<file path="config.mk">
export PLATFORM = asap7
export DESIGN_NAME = ula_16bits_seq
export DESIGN_NICKNAME = d
export VERILOG_FILES = /design/src/rtl/ula_16bits_seq.sv
export SDC_FILE = /design/constraint.sdc
export NUM_CORES = 1
export LEC_CHECK = 0
export ABC_CLOCK_PERIOD_IN_PS = 760
export BUFFER_PORTS_ARGS = -buffer_cell BUFx2_ASAP7_75t_R
export CORE_MARGIN = 1.2
export CORE_UTILIZATION = 45
export CORNER = BC
export CTS_BUF_LIST = BUFx16f_ASAP7_75t_R
export DETAILED_ROUTE_END_ITERATION = 8
export PLACE_DENSITY = 0.68
export SLEW_MARGIN = 20
export SYNTH_ARGS = -nofsm -noshare
export SYNTH_HDL_FRONTEND = slang
export SYNTH_SLANG_ARGS = --single-unit
</file>
<file path="constraint.sdc">
# times in ps, capacitances in fF
create_clock -name clk -period 760 [get_ports clk]
set_input_delay 114 -clock clk [delete_from_list [all_inputs] [get_ports clk]]
set_output_delay 114 -clock clk [all_outputs]
set_load 1 [all_outputs]
</file>
<file path="src/rtl/ula_16bits_seq.sv">
// ============================================================================
// ula_8bits / ula_16bits_seq
//
// ula_8bits: 8-bit combinational ALU with 74181 behaviour (active-high data,
// active-low carry). Sixteen logic functions when m=1, sixteen arithmetic
// functions when m=0.
//   i_a, i_b   8-bit operands
//   i_s        4-bit function select
//   i_m        1 = logic, 0 = arithmetic
//   i_c_in     carry in, active-low (1 = no carry)
//   o_f        8-bit result
//   o_c_out    carry out, active-low (0 = carry generated)
//   o_a_eq_b   high when o_f is all ones
//
// ula_16bits_seq: 16-bit ALU built from a single ula_8bits used twice.
// The low byte is computed first, then the high byte, with the low-pass carry
// rippled into the high pass. Requests arrive on a valid/ready handshake and
// results leave on a valid/ready handshake.
//   clk, rst            clock, asynchronous active-high reset
//   in_valid/in_ready   request handshake (ready only in IDLE)
//   a, b, s, m, c_in    operands, function select, mode, active-low carry in
//   out_valid/out_ready result handshake (valid only in DONE)
//   f, c_out, a_eq_b    16-bit result, active-low carry out, A=B flag
//   busy                high whenever the FSM is not in IDLE
// ============================================================================

module ula_8bits (
    input  logic [7:0] i_a,
    input  logic [7:0] i_b,
    input  logic [3:0] i_s,
    input  logic       i_m,
    input  logic       i_c_in,
    output logic [7:0] o_f,
    output logic       o_c_out,
    output logic       o_a_eq_b
);

    logic [7:0] w_x;
    logic [7:0] w_y;
    logic [8:0] w_sum;

    // The 74181 forms two per-bit terms from the select lines and adds them.
    // Every arithmetic row of the function table is w_x plus w_y plus carry,
    // and every logic row is the XNOR of the same two terms.
    assign w_x   = i_a | (i_b & {8{i_s[0]}}) | (~i_b & {8{i_s[1]}});
    assign w_y   = (i_a & ~i_b & {8{i_s[2]}}) | (i_a & i_b & {8{i_s[3]}});
    assign w_sum = {1'b0, w_x} + {1'b0, w_y} + {8'b0, ~i_c_in};

    // The carry chain is evaluated in both modes, as on the original chip.
    assign o_f      = i_m ? ~(w_x ^ w_y) : w_sum[7:0];
    assign o_c_out  = ~w_sum[8];
    assign o_a_eq_b = &o_f;

endmodule

module ula_16bits_seq (
    input  logic        clk,
    input  logic        rst,
    input  logic        in_valid,
    output logic        in_ready,
    input  logic [15:0] a,
    input  logic [15:0] b,
    input  logic [3:0]  s,
    input  logic        m,
    input  logic        c_in,
    output logic        out_valid,
    input  logic        out_ready,
    output logic [15:0] f,
    output logic        c_out,
    output logic        a_eq_b,
    output logic        busy
);

    typedef enum logic [1:0] {
        IDLE = 2'd0,
        LOW  = 2'd1,
        HIGH = 2'd2,
        DONE = 2'd3
    } state_t;

    state_t      r_state;
    state_t      w_next_state;

    logic [15:0] r_a;
    logic [15:0] r_b;
    logic [3:0]  r_s;
    logic        r_m;
    logic        r_c_in;

    logic [7:0]  r_f_lo;
    logic        r_lo_c_out;
    logic        r_lo_a_eq_b;

    logic [15:0] r_f;
    logic        r_c_out;
    logic        r_a_eq_b;

    logic [7:0]  w_alu_a;
    logic [7:0]  w_alu_b;
    logic        w_alu_c_in;
    logic [7:0]  w_alu_f;
    logic        w_alu_c_out;
    logic        w_alu_a_eq_b;

    // In HIGH the ALU sees the upper bytes and the low-pass carry straight
    // through; in every other state it sees the lower bytes and the latched
    // carry in, which is what LOW needs.
    assign w_alu_a    = (r_state == HIGH) ? r_a[15:8] : r_a[7:0];
    assign w_alu_b    = (r_state == HIGH) ? r_b[15:8] : r_b[7:0];
    assign w_alu_c_in = (r_state == HIGH) ? r_lo_c_out : r_c_in;

    ula_8bits u_alu (
        .i_a      (w_alu_a),
        .i_b      (w_alu_b),
        .i_s      (r_s),
        .i_m      (r_m),
        .i_c_in   (w_alu_c_in),
        .o_f      (w_alu_f),
        .o_c_out  (w_alu_c_out),
        .o_a_eq_b (w_alu_a_eq_b)
    );

    // State register.
    always_ff @(posedge clk or posedge rst) begin
        if (rst) begin
            r_state <= IDLE;
        end else begin
            r_state <= w_next_state;
        end
    end

    // Next state and handshake outputs. Outputs decode straight from the
    // state register, so reset takes effect on them without a clock edge.
    always_comb begin
        w_next_state = r_state;
        in_ready     = 1'b0;
        out_valid    = 1'b0;
        busy         = 1'b1;
        case (r_state)
            IDLE: begin
                in_ready = 1'b1;
                busy     = 1'b0;
                if (in_valid) begin
                    w_next_state = LOW;
                end
            end
            LOW: begin
                w_next_state = HIGH;
            end
            HIGH: begin
                w_next_state = DONE;
            end
            DONE: begin
                out_valid = 1'b1;
                if (out_ready) begin
                    w_next_state = IDLE;
                end
            end
            default: begin
                w_next_state = IDLE;
            end
        endcase
    end

    // Datapath registers. The low pass lands in staging registers so the
    // visible result keeps the previous answer until the high pass writes
    // all 16 bits at once.
    always_ff @(posedge clk or posedge rst) begin
        if (rst) begin
            r_a         <= 16'h0000;
            r_b         <= 16'h0000;
            r_s         <= 4'h0;
            r_m         <= 1'b0;
            r_c_in      <= 1'b0;
            r_f_lo      <= 8'h00;
            r_lo_c_out  <= 1'b1;
            r_lo_a_eq_b <= 1'b0;
            r_f         <= 16'h0000;
            r_c_out     <= 1'b1;
            r_a_eq_b    <= 1'b0;
        end else begin
            case (r_state)
                IDLE: begin
                    if (in_valid) begin
                        r_a    <= a;
                        r_b    <= b;
                        r_s    <= s;
                        r_m    <= m;
                        r_c_in <= c_in;
                    end
                end
                LOW: begin
                    r_f_lo      <= w_alu_f;
                    r_lo_c_out  <= w_alu_c_out;
                    r_lo_a_eq_b <= w_alu_a_eq_b;
                end
                HIGH: begin
                    r_f      <= {w_alu_f, r_f_lo};
                    r_c_out  <= w_alu_c_out;
                    r_a_eq_b <= r_lo_a_eq_b & w_alu_a_eq_b;
                end
                default: begin
                end
            endcase
        end
    end

    assign f      = r_f;
    assign c_out  = r_c_out;
    assign a_eq_b = r_a_eq_b;

endmodule

</file>
==> results of run 1 <==
-- worst register-to-register path, stage by stage (launching register included) --
cell and delay, ps:
DFFASRHQNx1 92, INVx3 52, NAND2x1 74, AO21x1 33
AND3x1 21, AOI21x1 15, OA211x2 29, XNOR2x1 21
OR5x1 35, OR4x1 32, OAI22x1 13
-- logic make-up after synthesis --
logic type / Yosys count / share of synthesized area (%)
other: 1 / 0.0723
buffers and inverters: 63 / 6.53
XOR/XNOR: 8 / 2.14
flip-flops: 68 / 42.6
AO/OA/AOI/OAI: 158 / 28.5
AND/OR/NAND/NOR: 132 / 20.2
-- how the worst max path moves through the flow --
stage              to  slack (ps)  depth (start not counted)
2_1_floorplan  a_eq_b         454                         10
3_3_place_gp   a_eq_b         346                         10
3_5_place_dp   a_eq_b         338                         10
4_1_cts        a_eq_b         336                         10
5_1_grt        a_eq_b         317                         10
6_report       a_eq_b         327                         10
-- state kept, by name, indices dropped and copies added, names as in the netlist, 2 cells and up --
name,flops
r_s,4
r_b,16
r_a,16
r_f_lo,8
f,16
r_state,2
-- through the flow --
| stage | std cells | worst slack [ps] | util (%) |
|---|---|---|---|
| after detailed placement | 617 | 338 | 52.4 |
| after floorplan | 497 | 454 | - |
| final | 631 | 327 | 54.8 |
| after global placement | 617 | 346 | 52.4 |
| after CTS | 631 | 336 | 54.8 |
| after global routing | 631 | 317 | 54.8 |
-- layout by cell type (no fill, tap or decap), types with 2 or more instances in the layout --
cell type	synthesis	routed
AND2x2	21	21
AND3x1	18	18
AND4x1	8	8
AO21x1	36	36
AOI21x1	21	21
BUFx16f	0	9
BUFx2	19	62
DFFASRHQNx1	68	68
INVx1	33	33
INVx2	1	6
NAND2x1	47	46
NAND3x1	2	2
NOR2x1	8	8
NOR3x1	4	4
OA211x2	11	11
OA21x2	70	70
OA22x2	3	3
OA31x2	5	5
OAI21x1	6	6
OAI22x1	2	2
OR2x2	6	6
OR3x1	11	11
OR4x1	6	6
TIEHIx1	1	68
XNOR2x2	7	7
-- final cells by class --
cell class | instances | area (µm²)
multi-input cells | 298 | 30.8
clock buffers | 9 | 2.89
fillers | 709 | 59.0
clock inverters | 5 | 0.277
repair buffers | 63 | 4.61
flip-flops and latches | 68 | 25.8
inverters | 36 | 1.68
tie cells | 68 | 2.97
well taps | 84 | 2.45
-- layer usage --
| metal | wire length, µm | part of all wire [%] |
|---|---|---|
| M6 | 0 | 0 |
| M3 | 569 | 50 |
| M4 | 84 | 7.3 |
| M7 | 0 | 0 |
| M5 | 50 | 4.4 |
| M2 | 441 | 39 |
-- power breakdown --
part | leakage, nW | internal [mW] | switching [mW]
clock | 3.08 | 0.109 | 0.0573
combinational | 26.0 | 0.340 | 0.312
sequential | 8.35 | 0.241 | 0.0709
==> impl_metrics.py, run 1 <==
metrics = {
    "setup_path": {
        "reg2reg_slack_ps": 327,
        "cp_slowest_cell": "DFFASRHQNx1",
        "path_class": "reg2reg",
        "rr_endpoint": "a_eq_b",
        "r2r_cells": 10,
        "cp_cell_sequence": "INVx3 > NAND2x1 > AO21x1 > AND3x1 > AOI21x1 > OA211x2 > XNOR2x1 > OR5x1 > OR4x1 > OAI22x1",
        "r2r-start": "r_state[1]",
        "cp.arrival_ps": 453,
        "critPathMaxFanout": 28,
        "worst_setup_path_end_kind": "flip-flop",
        "cp-startpoint": "r_state[1]",
        "slowest_delay_ps": 92,
        "required_ps": 780,
        "critPathBufInv": 1,
        "critPathTopFamily": "simple AND/OR/NAND/NOR gates",
        "cp-start-kind": "flip-flop",
    },
    "die": {
        "start_util_pct": 46.4,
        "num_rows": 42,
        "die_h_um": 14.0,
        "ios": 63,
        "core_area_um2": 130,
        "dieWidth_um": 14.0,
        "dieArea_um2": 196,
    },
    "clock_network": {
        "postCtsSetupRepairBufs": 0,
        "cts_tree": "done",
        "cts.clk_slew.worst_paths_ps": 9,
        "cts_buffers": 9,
        "root_buffer": "BUFx16f",
        "clk_path_buf_depth": 2,
        "postCtsHoldBufs": 0,
        "htree_levels": 3,
        "insertion_delay_ps": 39,
        "cts_resized": 0,
        "cts_sinks": 68,
    },
    "drt": {
        "drcViolationCount": 0,
        "antenna_left": 0,
        "wl_mm": 1.15,
        "drt-vias-per-instance": 6.74,
        "dr.first_iter.drc_count": 77,
        "via_count": 4254,
        "wl_per_cell_um": 1.81,
        "drt-pass1-iter-count": 3,
    },
    "synth": {
        "synth_top_area_cell": "DFFASRHQNx1",
        "ys.flop_type": "DFFASRHQNx1",
        "synth-seq-area-share_pct": 42.6,
        "synth_top_area_share_pct": 42.6,
        "netlist_area_um2": 60.5,
        "ys_top_cells_by_area": "DFFASRHQNx1 (43%), OA21x2 (12%), NAND2x1 (6.8%)",
        "synth_cells": 430,
        "synth.distinct_cells": 35,
        "yosysMostFrequentCell": "OA21x2",
        "synth-async-reset-ratio_pct": 100,
        "syn_avg_cell_area_um2": 0.141,
        "synth_common_cells": "OA21x2 (70), DFFASRHQNx1 (68), NAND2x1 (47), AO21x1 (36), INVx1 (33)",
        "synth-seq-cells": 68,
        "yosys_warnings": 1,
    },
    "timing": {
        "rsz0062_at_grt": "false",
        "fmax_mhz": 2310,
        "layout_min_cycle_time_ps": 433,
        "finalSetupTns_ps": 0,
        "min_period_over_period_pct": 57.0,
        "hold_slack_ps": 39.9,
        "slew_headroom_pct": 30.6,
        "finalMaxSlewViolations": 0,
        "worstMarginPinSlew_ps": 222,
        "finClkSkew_ps": 4.39,
        "hold_viol": 0,
        "setup_viol": 0,
    },
    "hold_path": {
        "holdPathEnd": "r_a[12]",
        "hp-class": "reg2reg",
        "hold_path_depth": 1,
        "min_from": "r_a[12]",
    },
    "grt": {
        "grt_first_pass_wirelength_mm": 1.88,
        "grt-ovfl-total": 0,
        "grt_use_m4_pct": 2.67,
        "grt_max_degree": 64,
        "grtUsagem2_pct": 15.8,
        "grtUsagem3_pct": 15.2,
        "grt_usage_pct": 7.43,
        "first_global_vias": 4076,
        "gr-max-usage-layer": "M2",
    },
    "status": {
        "status": "completed",
    },
    "power_and_ir_drop": {
        "ir_worst_vdd_mv": 3.80,
        "power_density_mw_per_mm2": 15800,
        "p_leak_nw": 37.4,
        "total_power_mw": 1.13,
    },
    "place": {
        "dp_hpwl_um": 886,
        "port_buffers": 62,
        "gp_congestion": 0.607,
        "dpl_cell_area_um2": 68.3,
    },
    "run": {
        "max_cap_viol_count": 0,
    },
    "final_layout": {
        "final_net_count": 586,
        "fin_area_um2": 71.5,
        "drive_above_1_share_pct": 37.5,
        "syn_to_final_growth_pct": 18.1,
        "n_antenna_cell": 0,
    },
}
Power figures use the tool's default switching activity.
==> run 2, diff against run 1 <==
--- a/config.mk
+++ b/config.mk
@@ -5,14 +5,14 @@
 export SDC_FILE = /design/constraint.sdc
 export NUM_CORES = 1
 export LEC_CHECK = 0
-export ABC_CLOCK_PERIOD_IN_PS = 760
+export ABC_CLOCK_PERIOD_IN_PS = 380
 export BUFFER_PORTS_ARGS = -buffer_cell BUFx2_ASAP7_75t_R
 export CORE_MARGIN = 1.2
 export CORE_UTILIZATION = 45
 export CORNER = BC
 export CTS_BUF_LIST = BUFx16f_ASAP7_75t_R
 export DETAILED_ROUTE_END_ITERATION = 8
-export PLACE_DENSITY = 0.68
+export PLACE_DENSITY = 0.71
 export SLEW_MARGIN = 20
 export SYNTH_ARGS = -nofsm -noshare
 export SYNTH_HDL_FRONTEND = slang
==> constraint.sdc (replaced) <==
# times in ps, capacitances in fF
create_clock -name clk -period 380 [get_ports clk]
set_input_delay 57 -clock clk [delete_from_list [all_inputs] [get_ports clk]]
set_output_delay 57 -clock clk [all_outputs]
set_load 1 [all_outputs]
==> run 2 against run 1 <==
Combinational power up 110%. Count of clock-buffer cells in the layout unchanged. Cell count up 1.6%. Worst hold slack worse by 9.3 ps. Routed wire length up 1.2%. Total power up 100%. Register-to-register slack worse by 280 ps. Non-clock buffer count up 8. Flip-flop and latch count unchanged. Utilization up 0.70 points. Sequential share of layout area down 0.46 points. Critical endpoint unchanged.
==> impl_metrics.py, run 2 (synthesis results as in run 1) <==
metrics = {
    "setup_path": {
        "required_ps": 400,
        "cp_slowest_cell": "NAND2x1",
        "worst_setup_path_end_kind": "flip-flop",
        "path_depth": 10,
        "critPathTopFamily": "simple AND/OR/NAND/NOR gates",
        "r2r-start": "r_state[1]",
        "cp_cell_sequence": "INVx3 > NAND2x1 > AO21x1 > AND3x1 > AOI21x1 > OA211x2 > XNOR2x1 > OR5x1 > OR4x1 > OAI22x1",
        "r2r_cells": 10,
        "cp-start-kind": "flip-flop",
        "critPathBufInv": 1,
        "slowest_delay_ps": 55,
        "path_class": "reg2reg",
        "critPathMaxFanout": 17,
        "rr_endpoint": "a_eq_b",
        "cp.arrival_ps": 357,
        "reg2reg_slack_ps": 43,
    },
    "die": {
        "start_util_pct": 46.4,
        "num_rows": 42,
        "die_h_um": 14.0,
        "ios": 63,
        "dieArea_um2": 196,
        "core_area_um2": 130,
        "dieWidth_um": 14.0,
    },
    "timing": {
        "finalMaxSlewViolations": 0,
        "finalSetupTns_ps": 0,
        "slew_headroom_pct": 63.4,
        "setup_viol": 0,
        "min_period_over_period_pct": 88.7,
        "hold_viol": 0,
        "fmax_mhz": 2970,
        "rsz0062_at_grt": "false",
        "layout_min_cycle_time_ps": 337,
        "finClkSkew_ps": 4.14,
        "worstMarginPinSlew_ps": 117,
    },
    "clock_network": {
        "cts_buffers": 9,
        "insertion_delay_ps": 38,
        "postCtsHoldBufs": 0,
        "cts.clk_slew.worst_paths_ps": 9,
        "root_buffer": "BUFx16f",
        "htree_levels": 3,
        "cts_resized": 0,
        "cts_tree": "done",
        "clk_path_buf_depth": 2,
        "postCtsSetupRepairBufs": 0,
        "cts_sinks": 68,
    },
    "drt": {
        "wl_per_cell_um": 1.81,
        "wl_mm": 1.16,
        "dr.first_iter.drc_count": 97,
        "drt-vias-per-instance": 6.72,
        "drcViolationCount": 0,
        "drt-pass1-iter-count": 2,
        "via_count": 4306,
        "antenna_left": 0,
    },
    "final_layout": {
        "final_net_count": 594,
        "syn_to_final_growth_pct": 19.6,
        "final_common_cell": "OA21x2",
        "drive_above_1_share_pct": 38.8,
        "n_antenna_cell": 0,
        "multi_input_area_um2": 30.8,
        "regArea_um2": 25.8,
        "mostFrequentLayoutCells": "OA21x2 (70), DFFASRHQNx1 (68), TIEHIx1 (68)",
        "nFillCells": 670,
        "fin_area_um2": 72.4,
    },
    "run": {
        "max_cap_viol_count": 0,
    },
    "power_and_ir_drop": {
        "p_int_mw": 1.39,
        "pwr-share-seq_pct": 25.8,
        "swShare_pct": 39.0,
        "power_frac_clock_pct": 15.1,
        "p_leak_nw": 38.4,
        "power_density_mw_per_mm2": 31500,
        "power_frac_comb_pct": 59.1,
        "power.switching_uw": 890,
        "ir_worst_vdd_mv": 7.72,
    },
    "hold_path": {
        "min_from": "a[12]",
        "holdPathEnd": "r_a[12]",
        "hp-class": "in2reg",
        "hold_path_depth": 3,
    },
    "place": {
        "port_buffers": 62,
        "gp_congestion": 0.593,
        "dpl_cell_area_um2": 69.1,
        "dp_hpwl_um": 905,
    },
    "grt": {
        "first_global_vias": 4061,
        "grt-ovfl-total": 0,
        "grt_first_pass_wirelength_mm": 1.90,
        "grt_usage_pct": 7.55,
        "grt_max_degree": 38,
    },
    "status": {
        "status": "completed",
    },
}
-- run 2: cell types whose count changed in the layout (fill, tap and decap cells not counted), sizes merged --
cell and delta:
INV +2, BUF +8
-- run 2: routing by layer --
metal | vias to the layer above | GRT usage, % | wire (µm)
M7 | - | 0 | 0
M6 | 0 | 0 | 0
M5 | 0 | 2.90 | 47
M4 | 41 | 2.92 | 101
M3 | 234 | 15.1 | 571
M2 | 2377 | 16.2 | 439
M1 | 1654 | - | -
-- run 2: area by class of cell --
type	count	area share (%)
Tie cell	68	4.11
Timing Repair Buffer	71	7.41
Inverter	36	2.32
Multi-Input combinational cell	298	42.6
Tap cell	84	3.38
Clock buffer	9	3.99
Clock inverter	7	0.604
Sequential cell	68	35.6
-- run 2: worst max path at each step --
stage,start,end,slack [ps]
finish,r_state[1],a_eq_b,43
global route,r_state[1],a_eq_b,36
CTS,r_state[1],a_eq_b,45
detailed placement,r_state[1],a_eq_b,51
global placement,r_state[1],a_eq_b,56
floorplan,r_state[1],a_eq_b,74
-- run 2: worst register-to-register path, stage by stage (launching register included) --
cell	delay, ps
DFFASRHQNx1	47
INVx3	17
NAND2x1	58
AO21x1	31
AND3x1	22
AOI21x1	15
OA211x2	29
XNOR2x1	21
OR5x1	33
OR4x1	33
OAI22x1	13
-- run 2: power groups by stage --
stage / sequential, mW / clock, mW / combinational, mW
floorplan: 0.566 / 0 / 1.24
global placement: 0.591 / 0 / 1.34
detailed placement: 0.592 / 0 / 1.35
CTS: 0.588 / 0.348 / 1.35
global route: 0.596 / 0.359 / 1.41
finish: 0.587 / 0.345 / 1.35
-- run 2: through the flow --
stage               utilization [%]  setup slack [ps]  std cells  hold slack [ps]  total power [mW]
finish                         55.5              42.8        641             30.6              2.28
global route                   55.5              35.8        641             29.4              2.36
CTS                            55.5              44.8        641             27.9              2.29
detailed placement             52.9              50.8        625             39.4              1.94
global placement               52.9              56.4        625             39.4              1.93
floorplan                         -              73.9        497             37.4              1.80
==> run 3, diff against run 2 <==
--- a/config.mk
+++ b/config.mk
@@ -5,14 +5,14 @@
 export SDC_FILE = /design/constraint.sdc
 export NUM_CORES = 1
 export LEC_CHECK = 0
-export ABC_CLOCK_PERIOD_IN_PS = 380
+export ABC_CLOCK_PERIOD_IN_PS = 350
 export BUFFER_PORTS_ARGS = -buffer_cell BUFx2_ASAP7_75t_R
 export CORE_MARGIN = 1.2
 export CORE_UTILIZATION = 45
 export CORNER = BC
 export CTS_BUF_LIST = BUFx16f_ASAP7_75t_R
 export DETAILED_ROUTE_END_ITERATION = 8
-export PLACE_DENSITY = 0.71
+export PLACE_DENSITY = 0.68
 export SLEW_MARGIN = 20
 export SYNTH_ARGS = -nofsm -noshare
 export SYNTH_HDL_FRONTEND = slang
==> constraint.sdc (replaced) <==
# times in ps, capacitances in fF
create_clock -name clk -period 350 [get_ports clk]
set_input_delay 52.5 -clock clk [delete_from_list [all_inputs] [get_ports clk]]
set_output_delay 52.5 -clock clk [all_outputs]
set_load 1 [all_outputs]
==> run 3 against run 2 <==
Routed wire length unchanged. Combinational power is 9.6% higher. Register-to-register slack worse by 27 ps. Non-clock buffer count up 2. Via count fell by 1.3%. Die area unchanged. Clock power up 6.1%. Utilization is 0.15 points higher. Final area is 0.26% higher. First-iteration DRC count shrank 31%. Clock skew down 1.1 ps. Critical endpoint unchanged. Largest cell class unchanged. Largest power group unchanged.
==> impl_metrics.py, run 3 (synthesis results as in run 1) <==
metrics = {
    "status": {
        "status": "completed",
    },
    "timing": {
        "finClkSkew_ps": 3.01,
        "worstMarginPinSlew_ps": 140,
        "min_period_over_period_pct": 95.6,
        "fin_ws_ps": 15.5,
        "hold_slack_ps": 27.7,
        "setup_viol": 0,
        "fmax_mhz": 2990,
        "hold_viol": 0,
        "finalSetupTns_ps": 0,
        "layout_min_cycle_time_ps": 335,
        "rsz0062_at_grt": "false",
        "slew_headroom_pct": 56.1,
        "finalMaxSlewViolations": 0,
    },
    "clock_network": {
        "insertion_delay_ps": 37,
        "postCtsSetupRepairBufs": 0,
        "cts_buffers": 9,
        "cts.clk_slew.worst_paths_ps": 9,
        "htree_levels": 3,
        "cts_sinks": 68,
        "clk_path_buf_depth": 2,
        "root_buffer": "BUFx16f",
        "postCtsHoldBufs": 0,
        "cts_resized": 0,
        "cts_tree": "done",
    },
    "drt": {
        "dr_wl_m4_um": 86,
        "drt-pass1-iter-count": 3,
        "dr.first_iter.drc_count": 67,
        "wl_per_cell_um": 1.81,
        "wl_m2_um": 450,
        "wl_m3_um": 563,
        "drt-vias-per-instance": 6.62,
        "wl_mm": 1.16,
        "antenna_left": 0,
        "drcViolationCount": 0,
        "via_count": 4250,
    },
    "setup_path": {
        "cp.arrival_ps": 354,
        "cp-start-kind": "flip-flop",
        "critPathMaxFanout": 28,
        "worst_setup_path_end_kind": "flip-flop",
        "required_ps": 369,
        "path_class": "reg2reg",
    },
    "die": {
        "start_util_pct": 46.4,
        "core_area_um2": 130,
        "dieArea_um2": 196,
        "ios": 63,
        "die_h_um": 14.0,
        "num_rows": 42,
        "dieWidth_um": 14.0,
    },
    "power_and_ir_drop": {
        "p_int_mw": 1.52,
        "power.switching_uw": 965,
        "power_frac_comb_pct": 59.5,
        "total_power_mw": 2.48,
        "power_density_mw_per_mm2": 34200,
        "ir_worst_vdd_mv": 7.45,
        "pwr-share-seq_pct": 25.7,
        "power_frac_clock_pct": 14.8,
        "p_leak_nw": 38.6,
        "swShare_pct": 38.9,
    },
    "final_layout": {
        "drive_above_1_share_pct": 38.5,
        "nFillCells": 712,
        "fin_area_um2": 72.6,
        "mostFrequentLayoutCells": "OA21x2 (70), DFFASRHQNx1 (68), TIEHIx1 (68)",
        "final_common_cell": "OA21x2",
        "final_net_count": 596,
        "fin_util_pct": 55.6,
        "n_antenna_cell": 0,
        "syn_to_final_growth_pct": 19.9,
        "stdcell_count": 642,
    },
    "place": {
        "dp_slack_ps": 26.1,
        "dp.cells": 627,
        "dpl_cell_area_um2": 69.3,
        "dp_hpwl_um": 900,
        "gp_congestion": 0.568,
        "port_buffers": 62,
    },
    "grt": {
        "grt_max_degree": 42,
        "grt_first_pass_wirelength_mm": 1.89,
        "grt-ovfl-total": 0,
        "grt_usage_pct": 7.53,
        "first_global_vias": 4123,
    },
    "run": {
        "max_cap_viol_count": 0,
    },
    "hold_path": {
        "hp-class": "in2reg",
    },
}
-- run 3: cell count changes in the layout (fill, tap and decap cells not counted) --
cell,before,now
BUFx6f,1,3
INVx2,7,5
INVx3,3,2
INVx1,32,34
-- run 3: per-layer routing --
layer	GRT usage (%)	up-vias	part of all wire (%)
M5	3.53	0	5.1
M3	14.9	182	49
M7	0	-	0
M6	0	0	0
M2	16.2	2360	39
M1	-	1657	-
M4	2.35	51	7.4
-- run 3: layout make-up --
type	instances	area, µm²	area share (%)
clock buffer	9	2.89	3.98
clock inverter	6	0.335	0.462
inverter	36	1.68	2.31
multi-input combinational	298	30.8	42.5
sequential	68	25.8	35.5
tap	84	2.45	3.38
tie	68	2.97	4.10
timing repair buffer	73	5.66	7.80
-- run 3: power by group through the flow --
stage | Sequential (mW) | Clock (mW) | Combinational, mW
final | 0.637 | 0.366 | 1.48
after global routing | 0.646 | 0.379 | 1.54
after CTS | 0.638 | 0.368 | 1.48
after detailed placement | 0.642 | 0 | 1.48
after global placement | 0.642 | 0 | 1.46
after floorplan | 0.615 | 0 | 1.34
-- run 3: worst max-delay path, stage by stage (launching register included) --
cell and delay (ps):
DFFASRHQNx1 47, INVx3 25, NAND2x1 18, BUFx3 28
AO21x1 23, AND3x1 21, AOI21x1 15, OA211x2 28
XNOR2x1 21, OR5x1 34, OR4x1 32, OAI22x1 13
-- run 3: final timing paths --
| kind | depth (start not counted) | from | to | slack, ps |
|---|---|---|---|---|
| worst max-delay path | 11 | r_state[1] | a_eq_b | 15 |
| worst min-delay path | 3 | a[4] | r_a[4] | 28 |
| worst max register to register | 11 | r_state[1] | a_eq_b | 15 |
| worst min register to register | 1 | a_eq_b | a_eq_b | 40 |
| max in group asynchronous | 3 | rst | r_s[2] | 224 |
| min in group asynchronous | 2 | rst | f[1] | 44 |
